$ cat src/rtl/sram_lane_seq.sv
// rtl/sram_lane_seq.sv - valid/ready request sequencer driving LANES shared-address SRAM macros
module sram_lane_seq #(
  parameter int ADDR_W    = 11,
  parameter int LANES     = 4,
  parameter int LANE_W    = 8,
  parameter int WR_CYC    = 1,
  parameter int SENSE_CYC = 1
) (
  input  logic                      clk,
  input  logic                      reset,
  input  logic                      req_valid,
  output logic                      req_ready,
  input  logic                      req_we,
  input  logic [ADDR_W-1:0]         req_addr,
  input  logic [LANES*LANE_W-1:0]   req_wdata,
  input  logic [LANES-1:0]          req_be,
  output logic                      rsp_valid,
  input  logic                      rsp_ready,
  output logic [LANES*LANE_W-1:0]   rsp_rdata,
  output logic [ADDR_W-1:0]         sram_addr,
  output logic [LANES*LANE_W-1:0]   sram_din,
  output logic [LANES-1:0]          sram_write_en,
  output logic                      sram_sense_en,
  input  logic [LANES*LANE_W-1:0]   sram_dout
);

  localparam logic [2:0] S_IDLE  = 3'd0;
  localparam logic [2:0] S_WRITE = 3'd1;
  localparam logic [2:0] S_RECOV = 3'd2;
  localparam logic [2:0] S_SENSE = 3'd3;
  localparam logic [2:0] S_CAPT  = 3'd4;
  localparam logic [2:0] S_RESP  = 3'd5;

  localparam logic [3:0] WR_LOAD    = 4'(WR_CYC - 1);
  localparam logic [3:0] SENSE_LOAD = 4'(SENSE_CYC - 1);

  logic [2:0]       state;
  logic [3:0]       cnt;
  logic [LANES-1:0] be_reg;
  logic             accept;

  // Strobes decode straight from state so they can never overlap.
  assign req_ready     = (state == S_IDLE);
  assign accept        = req_valid && req_ready;
  assign sram_write_en = (state == S_WRITE) ? be_reg : '0;
  assign sram_sense_en = (state != S_SENSE);

  always_ff @(posedge clk) begin
    if (reset) begin
      state     <= S_IDLE;
      cnt       <= '0;
      be_reg    <= '0;
      sram_addr <= '0;
      sram_din  <= '0;
      rsp_valid <= 1'b0;
      rsp_rdata <= '0;
    end else begin
      case (state)
        S_IDLE: begin
          if (accept) begin
            sram_addr <= req_addr;
            sram_din  <= req_wdata;
            be_reg    <= req_be;
            if (!req_we) begin
              state <= S_SENSE;
              cnt   <= SENSE_LOAD;
            end else if (req_be != '0) begin
              state <= S_WRITE;
              cnt   <= WR_LOAD;
            end
          end
        end
        S_WRITE: begin
          if (cnt == 4'd0) begin
            state <= S_RECOV;
            cnt   <= '0;
          end else begin
            cnt <= cnt - 4'd1;
          end
        end
        // One idle cycle keeps address/data stable past the write_en falling edge.
        S_RECOV: begin
          state <= S_IDLE;
          cnt   <= '0;
        end
        S_SENSE: begin
          if (cnt == 4'd0) begin
            state <= S_CAPT;
            cnt   <= '0;
          end else begin
            cnt <= cnt - 4'd1;
          end
        end
        S_CAPT: begin
          rsp_rdata <= sram_dout;
          rsp_valid <= 1'b1;
          state     <= S_RESP;
          cnt       <= '0;
        end
        S_RESP: begin
          if (rsp_ready) begin
            rsp_valid <= 1'b0;
            state     <= S_IDLE;
          end
        end
        default: begin
          state <= S_IDLE;
          cnt   <= '0;
        end
      endcase
    end
  end

endmodule

$ cat config.mk
export PLATFORM = asap7
export DESIGN_NAME = sram_lane_seq
export DESIGN_NICKNAME = d
export VERILOG_FILES = /design/src/rtl/sram_lane_seq.sv
export SDC_FILE = /design/constraint.sdc
export NUM_CORES = 1
export LEC_CHECK = 0
export ABC_AREA = 0
export BUFFER_PORTS_ARGS = -buffer_cell BUFx4_ASAP7_75t_R
export CORE_MARGIN = 2.5
export CORE_UTILIZATION = 50
export CORNER = BC
export CTS_CLUSTER_DIAMETER = 5
export DETAILED_ROUTE_END_ITERATION = 6
export PLACE_DENSITY = 0.84
export SLEW_MARGIN = 20
export SYNTH_ARGS = -nofsm -noshare
export SYNTH_HDL_FRONTEND = slang
export SYNTH_SLANG_ARGS = --single-unit
$ cat constraint.sdc
# times in ps, capacitances in fF
create_clock -name clk -period 230 [get_ports clk]
set_clock_uncertainty 15 [all_clocks]
set_input_delay 11.5 -clock clk [delete_from_list [all_inputs] [get_ports clk]]
set_output_delay 11.5 -clock clk [all_outputs]
set_load 5 [all_outputs]
==> metrics.txt, run 1 <==
Core Area=102 um2; Initial DRC Count=168; Critical Path Source Type=register; pwr/cell area=17200 nW/um2; Layout area overhead=67.4%; Period Utilization, post-route=0.957; M2 wire length=559 um; WP data arrival=194 ps; dpl hpwl=1.13 mm; Tightest Pin Transition=93.3 ps; Hold WC Path Type=input port to register; worst skew pair latency=48 ps; biggest regs=rsp_rdata x32, sram_din x32, sram_addr x11; Avg Synthesized Cell Area=0.130 um2; GRT Residual Overflow=0; Final Wtd Congestion=0.532; vias in the first global route=4665; Slew HR=0.708; clock slew at reported path FFs=30 ps; largest fanout on the critical path=8; final setup fails=0; via count=5663; I/O Pins=166; die area=235 um2; die width=15.3 um; largest net degree at the start of global routing=84; Mapped Nets=495; min cycle time layout=220 ps; Chip Height=15.3 um; Final ANT Viol Nets=0; dominant synthesized flop cell=DFFHQNx1; asr flop ratio synth=0; Port Buffer Count=165; Netlist cell types=26; Site Rows=37; Leak=57.5 nW; M4 Wirelength=211 um; CP endpoint kind=primary output; max_cap viols=0; first-pass GRT wire length=2.43 mm; synth warn=1; worst vdd ir=8.40 mV; share of post-route cells with drive strength above 1=0.651; # fillers=393; setup TNS=0 ps; placed cells=624; DRT Wirelength=1.90 mm; Via density=6.38; DRC=0; Diodes inserted=0; Req. time, crit path=204 ps; TritonCTS clock tree=built; Overall Global Routing Usage=0.0820; outcome=complete, no violations; clk sinks=87; count of nets after finishing=895; CTS H-tree lvls=3; synthesized instance count=411; Hold Vio Cnt, Final=0; Synth Register Bits=87; CP Class=register to primary output; Max clock buf depth=2; WL M3=949 um; fmax=4.54 GHz; Starting Density=0.522; DR pass1 iterations=3; CTS root buf=BUFx2; post-synthesis cell area=53.5 um2; register area share after synthesis=0.475; CTS Buf Count=9; WL per Instance=2.14 um; Final Max Tran Viols=0; Layout Cells excl Fill=888
==> through the flow <==
step / setup WS [ps] / hold slack [ps] / utilization / area [um2] / total power, W
floorplan: 51.5 / 6.37 / - / 53.5 / 0.000989
global placement: 27.8 / 12.6 / 0.681 / 69.8 / 0.00112
detailed placement: 23.5 / 13.2 / 0.681 / 69.8 / 0.00113
CTS: 2.70 / -29.4 / 0.786 / 80.6 / 0.00147
global route: -0.326 / 3.94 / 0.873 / 89.5 / 0.00158
finish: 9.98 / 5.84 / 0.873 / 89.5 / 0.00154
==> placed cells by master, fill, tap and decap left out, types with 2 or more instances in the layout <==
cell type / count
OA21x2: 6
OA211x2: 79
INVx1: 83
NAND2x1: 42
BUFx12: 2
AOI21x1: 2
DFFHQNx1: 86
BUFx6f: 3
AND2x2: 3
OR3x1: 6
BUFx2: 260
AO21x1: 48
NOR2x1: 7
BUFx4: 165
OAI21x1: 2
AND3x1: 3
BUFx3: 6
==> worst paths after layout <==
| kind | cells after the start | to | startpoint | slack (ps) |
|---|---|---|---|---|
| max reg2reg | 6 | rsp_rdata[7] | state[1] | 14 |
| max | 4 | sram_write_en[3] | state[0] | 10 |
| min | 6 | state[0] | rsp_ready | 6 |
| min reg2reg | 2 | cnt[3] | cnt[3] | 33 |
==> report_power, final <==
part           leakage (nW)  switching, W  internal [W]
Clock                 0.978      0.000187      0.000128
Combinational          42.4      0.000254      0.000310
Sequential             14.2     0.0000221      0.000642
==> kinds of logic after synthesis <==
| group | share of synthesized area |
|---|---|
| DFF | 0.475 |
| and+or+nand+nor | 0.110 |
| AOI/OAI and AO/OA | 0.279 |
| buffers and inverters | 0.136 |
==> layout make-up <==
| class | count | area [um2] | share of cell area |
|---|---|---|---|
| multi-input cells | 206 | 20.8 | 0.233 |
| flip-flops and latches | 87 | 25.4 | 0.284 |
| well taps | 74 | 2.16 | 0.0241 |
| repair buffers | 423 | 36.1 | 0.403 |
| clock buffers | 14 | 1.34 | 0.0150 |
| inverters | 84 | 3.70 | 0.0414 |
==> critical path, cell delays in order (launching register included) <==
cell and delay (ps):
DFFHQNx1 50, BUFx3 24, OR3x1 34, NOR2x1 11
BUFx4 23
==> cell usage after synthesis, types with 2 or more instances <==
cell      number  share of area
DFFHQNx1      87           0.47
INVx1         83          0.068
OA211x2       79           0.17
AO21x1        48          0.079
NAND2x1       42          0.069
BUFx2         15          0.020
BUFx3          9          0.015
NOR2x1         7          0.011
OA21x2         6          0.011
OR3x1          6         0.0098
BUFx4f         4         0.0087
AND2x2         3         0.0049
AND3x1         3         0.0049
BUFx12f        3          0.015
BUFx6f         3         0.0082
AOI21x1        2         0.0044
OAI21x1        2         0.0044
==> layer usage <==
| layer | share of wire | vias to the layer above | global-route usage |
|---|---|---|---|
| M7 | 0 | - | 0 |
| M6 | 0 | 4 | 0 |
| M5 | 0.094 | 4 | 0.0592 |
| M4 | 0.11 | 133 | 0.0389 |
| M3 | 0.50 | 445 | 0.158 |
| M2 | 0.29 | 2922 | 0.148 |
| M1 | - | 2155 | - |
==> repair_timing <==
action                                  in CTS  in global routing
resized for setup                            5                  1
hold buffers                               129                119
endpoints found under the setup margin       1                  1
endpoints found under the hold margin       87                 41
setup buffers                                0                  2
Note: power is estimated with default switching activity, not from simulation.
==> run 2, diff against run 1 <==
--- a/config.mk
+++ b/config.mk
@@ -10,6 +10,7 @@
 export CORE_MARGIN = 2.5
 export CORE_UTILIZATION = 50
 export CORNER = BC
+export CTS_BUF_LIST = BUFx8_ASAP7_75t_R
 export CTS_CLUSTER_DIAMETER = 5
 export DETAILED_ROUTE_END_ITERATION = 6
 export PLACE_DENSITY = 0.84
==> run 2 against run 1 <==
Power is 0.49% higher. Cell count is 9.7% lower. Combinational power is 10% lower. First-iteration DRC count is 21% lower. Via count is 11% lower. Utilization is 5.8 points lower. Sequential share of layout area is 2.0 points higher. Hold slack worse by 1.4 ps. Global-route usage is 0.12 points lower.
==> metrics.txt, run 2 (synthesized netlist as in run 1, its figures left out) <==
outcome=complete, no violations; CTS H-tree lvls=3 (unchanged); commonest non-fill, non-tap cell in the layout=BUFx4; Worst R2R Start=state[2]; final setup fails=0 (unchanged); max incr delay on CP=53 ps (+4 ps); commonest cells after routing, fill and taps aside=BUFx4, BUFx2, INVx1, DFFHQNx1, OA211x2; Starting Density=0.522 (unchanged); WP data arrival=195 ps (+2 ps); DRT Wirelength=1.71 mm (-10%); count of nets after finishing=809 (-9.6%); DR pass1 iterations=4 (+1); Overall Global Routing Usage=0.0808 (-0.00120); TritonCTS clock tree=built; Layout area overhead=56.3%; largest net degree at the start of global routing=84 (unchanged); Logic pwr share=0.327 (-0.039); Max clock buf depth=2 (unchanged); I/O Pins=166 (unchanged); setup ws final=8.31 ps (-1.66 ps); Sw Pwr=0.000450 W (-2.8%); crit path from=state[2]; CTS Buf Count=9 (unchanged); CP endpoint kind=primary output; clk sinks=87 (unchanged); Period Utilization, post-route=0.964 (+0.00723); fmax=4.51 GHz (-0.75%); sequential power share=0.431 (about the same); worst skew pair latency=41 ps (-8 ps); Site Rows=37 (unchanged); internal power=0.00110 W (+1.9%); share of post-route cells with drive strength above 1=0.606 (-0.0453); Hold Vio Cnt, Final=0 (unchanged); hold path start=rsp_ready; worst vdd ir=11.9 mV (+42%); CP Class=register to primary output; Post-Place Setup Slack=23.5 ps (unchanged); Chip Height=15.3 um (unchanged); CP max-delay cell=DFFHQNx2; biggest regs=rsp_rdata x32, sram_din x32, sram_addr x11; RSZ-0062 raised after global routing=false; GRT Residual Overflow=0 (unchanged); Diodes inserted=0 (unchanged); max_cap viols=0 (unchanged); Via density=6.31 (-1.0%); Critical Path Source Type=register; Req. time, crit path=204 ps (about the same); dpl hpwl=1.13 mm (unchanged); Final Max Tran Viols=0 (unchanged); vias in the first global route=4619 (-0.99%); Clock power frac=0.242 (+0.038); Initial DRC Count=132 (-21%); Leak=52.9 nW (-8.1%); WL per Instance=2.13 um (-0.36%); Core Area=102 um2 (unchanged); DRC=0 (unchanged); die area=235 um2 (unchanged); Port Buffer Count=165 (unchanged); switch share=0.290 (-0.00972); Tightest Pin Transition=116 ps (+22.8 ps); Hold WC Path Type=input port to register; first-pass GRT wire length=2.41 mm (-0.82%); Slew HR=0.637 (-0.0711); # fillers=430 (+9.4%); pwr/cell area=18500 nW/um2 (+7.6%); Critical Path, Cell by Cell=AND3x1 > BUFx5 > BUFx4; clock slew at reported path FFs=13 ps (-17 ps); via count=5062 (-11%); CTS root buf=BUFx8; min cycle time layout=222 ps (+1.66 ps); Final Wtd Congestion=0.532 (unchanged); largest fanout on the critical path=45 (+37); setup TNS=0 ps (unchanged); die width=15.3 um (unchanged); Final ANT Viol Nets=0 (unchanged)
-- run 2: cell types whose count changed in the layout (fill, tap and decap cells not counted), moves of 2 or more --
cell    previous run  this run
BUFx12             2         0
BUFx2            260       164
BUFx3              6         4
BUFx8              0         9
INVx1             83        86
INVx2              0         2
-- run 2: final cells by class --
type,instances,area [um2],area share
Clock inverter,5,0.248,0.00297
Tap cell,74,2.16,0.0258
Sequential cell,87,25.4,0.304
Clock buffer,9,1.57,0.0188
Timing Repair Buffer,337,29.7,0.355
Multi-Input combinational cell,206,20.8,0.249
Inverter,84,3.70,0.0443
-- run 2: metrics by stage --
step | power [W] | instances | instance area [um2] | hold WS (ps) | util
floorplan | 0.000989 | 411 | 53.5 | 6.37 | -
global placement | 0.00112 | 624 | 69.8 | 12.6 | 0.681
detailed placement | 0.00113 | 624 | 69.8 | 13.2 | 0.681
CTS | 0.00153 | 766 | 80.9 | -18.9 | 0.790
global route | 0.00159 | 802 | 83.6 | 3.74 | 0.816
finish | 0.00155 | 802 | 83.6 | 4.48 | 0.816
-- run 2: layer usage --
layer	vias to the layer above	global-route usage	wire length [um]	part of all wire
M4	121	0.0377	203	0.12
M3	373	0.160	811	0.47
M1	1983	-	-	-
M5	0	0.0511	173	0.10
M6	0	0	0	0
M7	-	0	0	0
M2	2585	0.148	520	0.30
-- run 2: worst paths after layout --
check,to,slack (ps),cells after the start
setup / recovery,req_ready,8,3
hold / removal,rsp_valid,4,5
hold reg to reg,cnt[3],32,2
setup reg to reg,sram_addr[10],30,4
-- run 2: power by group through the flow --
| stage | clock (W) | combinational [W] | sequential [W] |
|---|---|---|---|
| after floorplan | 0 | 0.000307 | 0.000682 |
| after global placement | 0 | 0.000436 | 0.000685 |
| after detailed placement | 0 | 0.000440 | 0.000685 |
| after CTS | 0.000373 | 0.000490 | 0.000668 |
| after global routing | 0.000392 | 0.000526 | 0.000670 |
| final | 0.000375 | 0.000507 | 0.000668 |
-- run 2: critical path: cells and delay by family (launching register included) --
family / cells / cell delay [ps]
buf+inv: 2 / 64
simple gates: 1 / 29
flops: 1 / 53
-- run 2: what timing repair did --
| item | 4_1_cts | 5_1_grt |
|---|---|---|
| hold endpoints to repair | 86 | 20 |
| setup buffers | 0 | 0 |
| gates resized for setup | 3 | 1 |
| pin swaps | 0 | 0 |
| setup endpoints to repair | 1 | 1 |
| hold buffers | 128 | 36 |
==> run 3, diff against run 2 <==
--- a/config.mk
+++ b/config.mk
@@ -13,7 +13,7 @@
 export CTS_BUF_LIST = BUFx8_ASAP7_75t_R
 export CTS_CLUSTER_DIAMETER = 5
 export DETAILED_ROUTE_END_ITERATION = 6
-export PLACE_DENSITY = 0.84
+export PLACE_DENSITY = 0.82
 export SLEW_MARGIN = 20
 export SYNTH_ARGS = -nofsm -noshare
 export SYNTH_HDL_FRONTEND = slang
==> run 3 against run 2 <==
Maximum frequency grew 1.4%. Die area unchanged. Cell area grew 0.98%. Via count fell by 0.36%. Clock power is 22% higher. Register-to-register slack gained 2 ps. Critical endpoint unchanged. Largest power group unchanged.
==> metrics.txt, run 3 (synthesized netlist as in run 1, its figures left out) <==
hold path start=req_wdata[19]; GRT Residual Overflow=0 (unchanged); min cycle time layout=219 ps (-3.05 ps); CP max-delay cell=DFFHQNx1; clock slew at reported path FFs=14 ps (about the same); WL per Instance=2.14 um (+0.54%); worst skew pair latency=41 ps (about the same); DR pass1 iterations=4 (unchanged); max incr delay on CP=56 ps (+3 ps); CTS Buf Count=9 (unchanged); vias in the first global route=4752 (+2.9%); biggest regs=rsp_rdata x32, sram_din x32, sram_addr x11; die width=15.3 um (unchanged); Final Wtd Congestion=0.526 (-1.1%); commonest cells after routing, fill and taps aside=BUFx2, BUFx4, DFFHQNx1, INVx1, OA211x2; Req. time, crit path=204 ps (about the same); Finished Core Util=0.823 (+0.00797); FF-to-FF setup slack=32 ps (+2 ps); RSZ-0062 raised after global routing=false; Layout area overhead=57.9%; Diodes inserted=0 (unchanged); final setup fails=0 (unchanged); Critical Path Source Type=register; Overall Global Routing Usage=0.0843 (+0.00349); DRT Wirelength=1.73 mm (+1.2%); fmax=4.57 GHz (+1.4%); CP endpoint kind=primary output; Worst R2R Start=state[2]; Hold Vio Cnt, Final=0 (unchanged); Slew HR=0.702 (+0.0645); Tightest Pin Transition=95.5 ps (-20.6 ps); worst r2r path cells=4 (unchanged); Site Rows=37 (unchanged); Critical Path, Cell by Cell=AND3x1 > BUFx6f > BUFx4; Via density=6.25 (-0.97%); post-CTS setup buffers=0 (unchanged); via count=5044 (-0.36%); CP Class=register to primary output; die area=235 um2 (unchanged); first-pass GRT wire length=2.49 mm (+3.6%); FF-to-FF End=sram_addr[8]; Final ANT Viol Nets=0 (unchanged); CTS root buf=BUFx8; TritonCTS clock tree=built; setup TNS=0 ps (unchanged); Hold WC Path Type=input port to register; Leak=53.5 nW (+1.2%); pwr/cell area=19400 nW/um2 (+4.5%); worst vdd ir=8.39 mV (-30%); Final Max Tran Viols=0 (unchanged); Initial DRC Count=156 (+18%); CTS H-tree lvls=3 (unchanged); worst hold path endpoint=sram_din[19]; Core Area=102 um2 (unchanged); dpl hpwl=1.14 mm (+1.5%); share of post-route cells with drive strength above 1=0.611 (+0.00542); WP data arrival=192 ps (-3 ps); Hold Path Cell Cnt=4 (-1); Max clock buf depth=2 (unchanged); Period Utilization, post-route=0.951 (-0.0133); count of nets after finishing=812 (+0.37%); clk sinks=87 (unchanged); max_cap viols=0 (unchanged); Port Buffer Count=165 (unchanged); outcome=complete, no violations; I/O Pins=166 (unchanged); largest fanout on the critical path=45 (unchanged); Starting Density=0.522 (unchanged); Chip Height=15.3 um (unchanged); largest net degree at the start of global routing=47 (-44%); DRC=0 (unchanged)
## run 3: changes by cell type in the layout (fill, tap and decap cells not counted), sizes merged
cell / change
INV: -1
BUF: +6
## run 3: how the worst max path moves through the flow
stage,startpoint,end
final,state[2],req_ready
after detailed placement,state[2],sram_din[30]
after global placement,state[2],sram_addr[6]
after CTS,state[2],req_ready
after global routing,state[2],req_ready
after floorplan,state[1],rsp_rdata[10]
## run 3: power breakdown
group          total [W]  internal (W)  switching, W
Sequential      0.000669      0.000646     0.0000227
Combinational   0.000510      0.000273      0.000238
Clock           0.000456      0.000246      0.000210
Total            0.00164       0.00116      0.000471
## run 3: area by class of cell
| cell class | instances | area, um2 |
|---|---|---|
| repair buffers | 340 | 29.9 |
| fillers | 444 | 18.1 |
| clock inverters | 4 | 0.335 |
| multi-input cells | 206 | 20.8 |
| well taps | 74 | 2.16 |
| clock buffers | 12 | 2.10 |
| inverters | 84 | 3.70 |
| flip-flops and latches | 87 | 25.4 |
## run 3: critical path, delay by kind of cell (launching register included)
family	cells	cell delay [ps]
buf+inv	2	56
simple gates	1	34
flops	1	56
## run 3: what timing repair did
item	CTS	global route
hold endpoints to repair	86	20
hold buffers	130	35
resized for setup	0	0
## run 3: through the flow
step | hold WS [ps] | cells | instance area, um2 | setup WS, ps | power [W]
global route | 2.61 | 807 | 84.4 | 2.71 | 0.00167
floorplan | 6.37 | 411 | 53.5 | 51.5 | 0.000989
global placement | 13.1 | 626 | 69.9 | 36.8 | 0.00112
finish | 4.34 | 807 | 84.4 | 11.4 | 0.00164
detailed placement | 12.9 | 626 | 69.9 | 34.7 | 0.00113
CTS | -19.3 | 772 | 81.9 | 9.25 | 0.00162
## run 3: routing by layer
layer	routed length [um]	global-route usage	vias to the layer above
M1	-	-	1991
M2	490	0.146	2578
M3	869	0.178	344
M4	205	0.0429	131
M5	161	0.0449	0
M6	0	0	0
M7	0	0	-
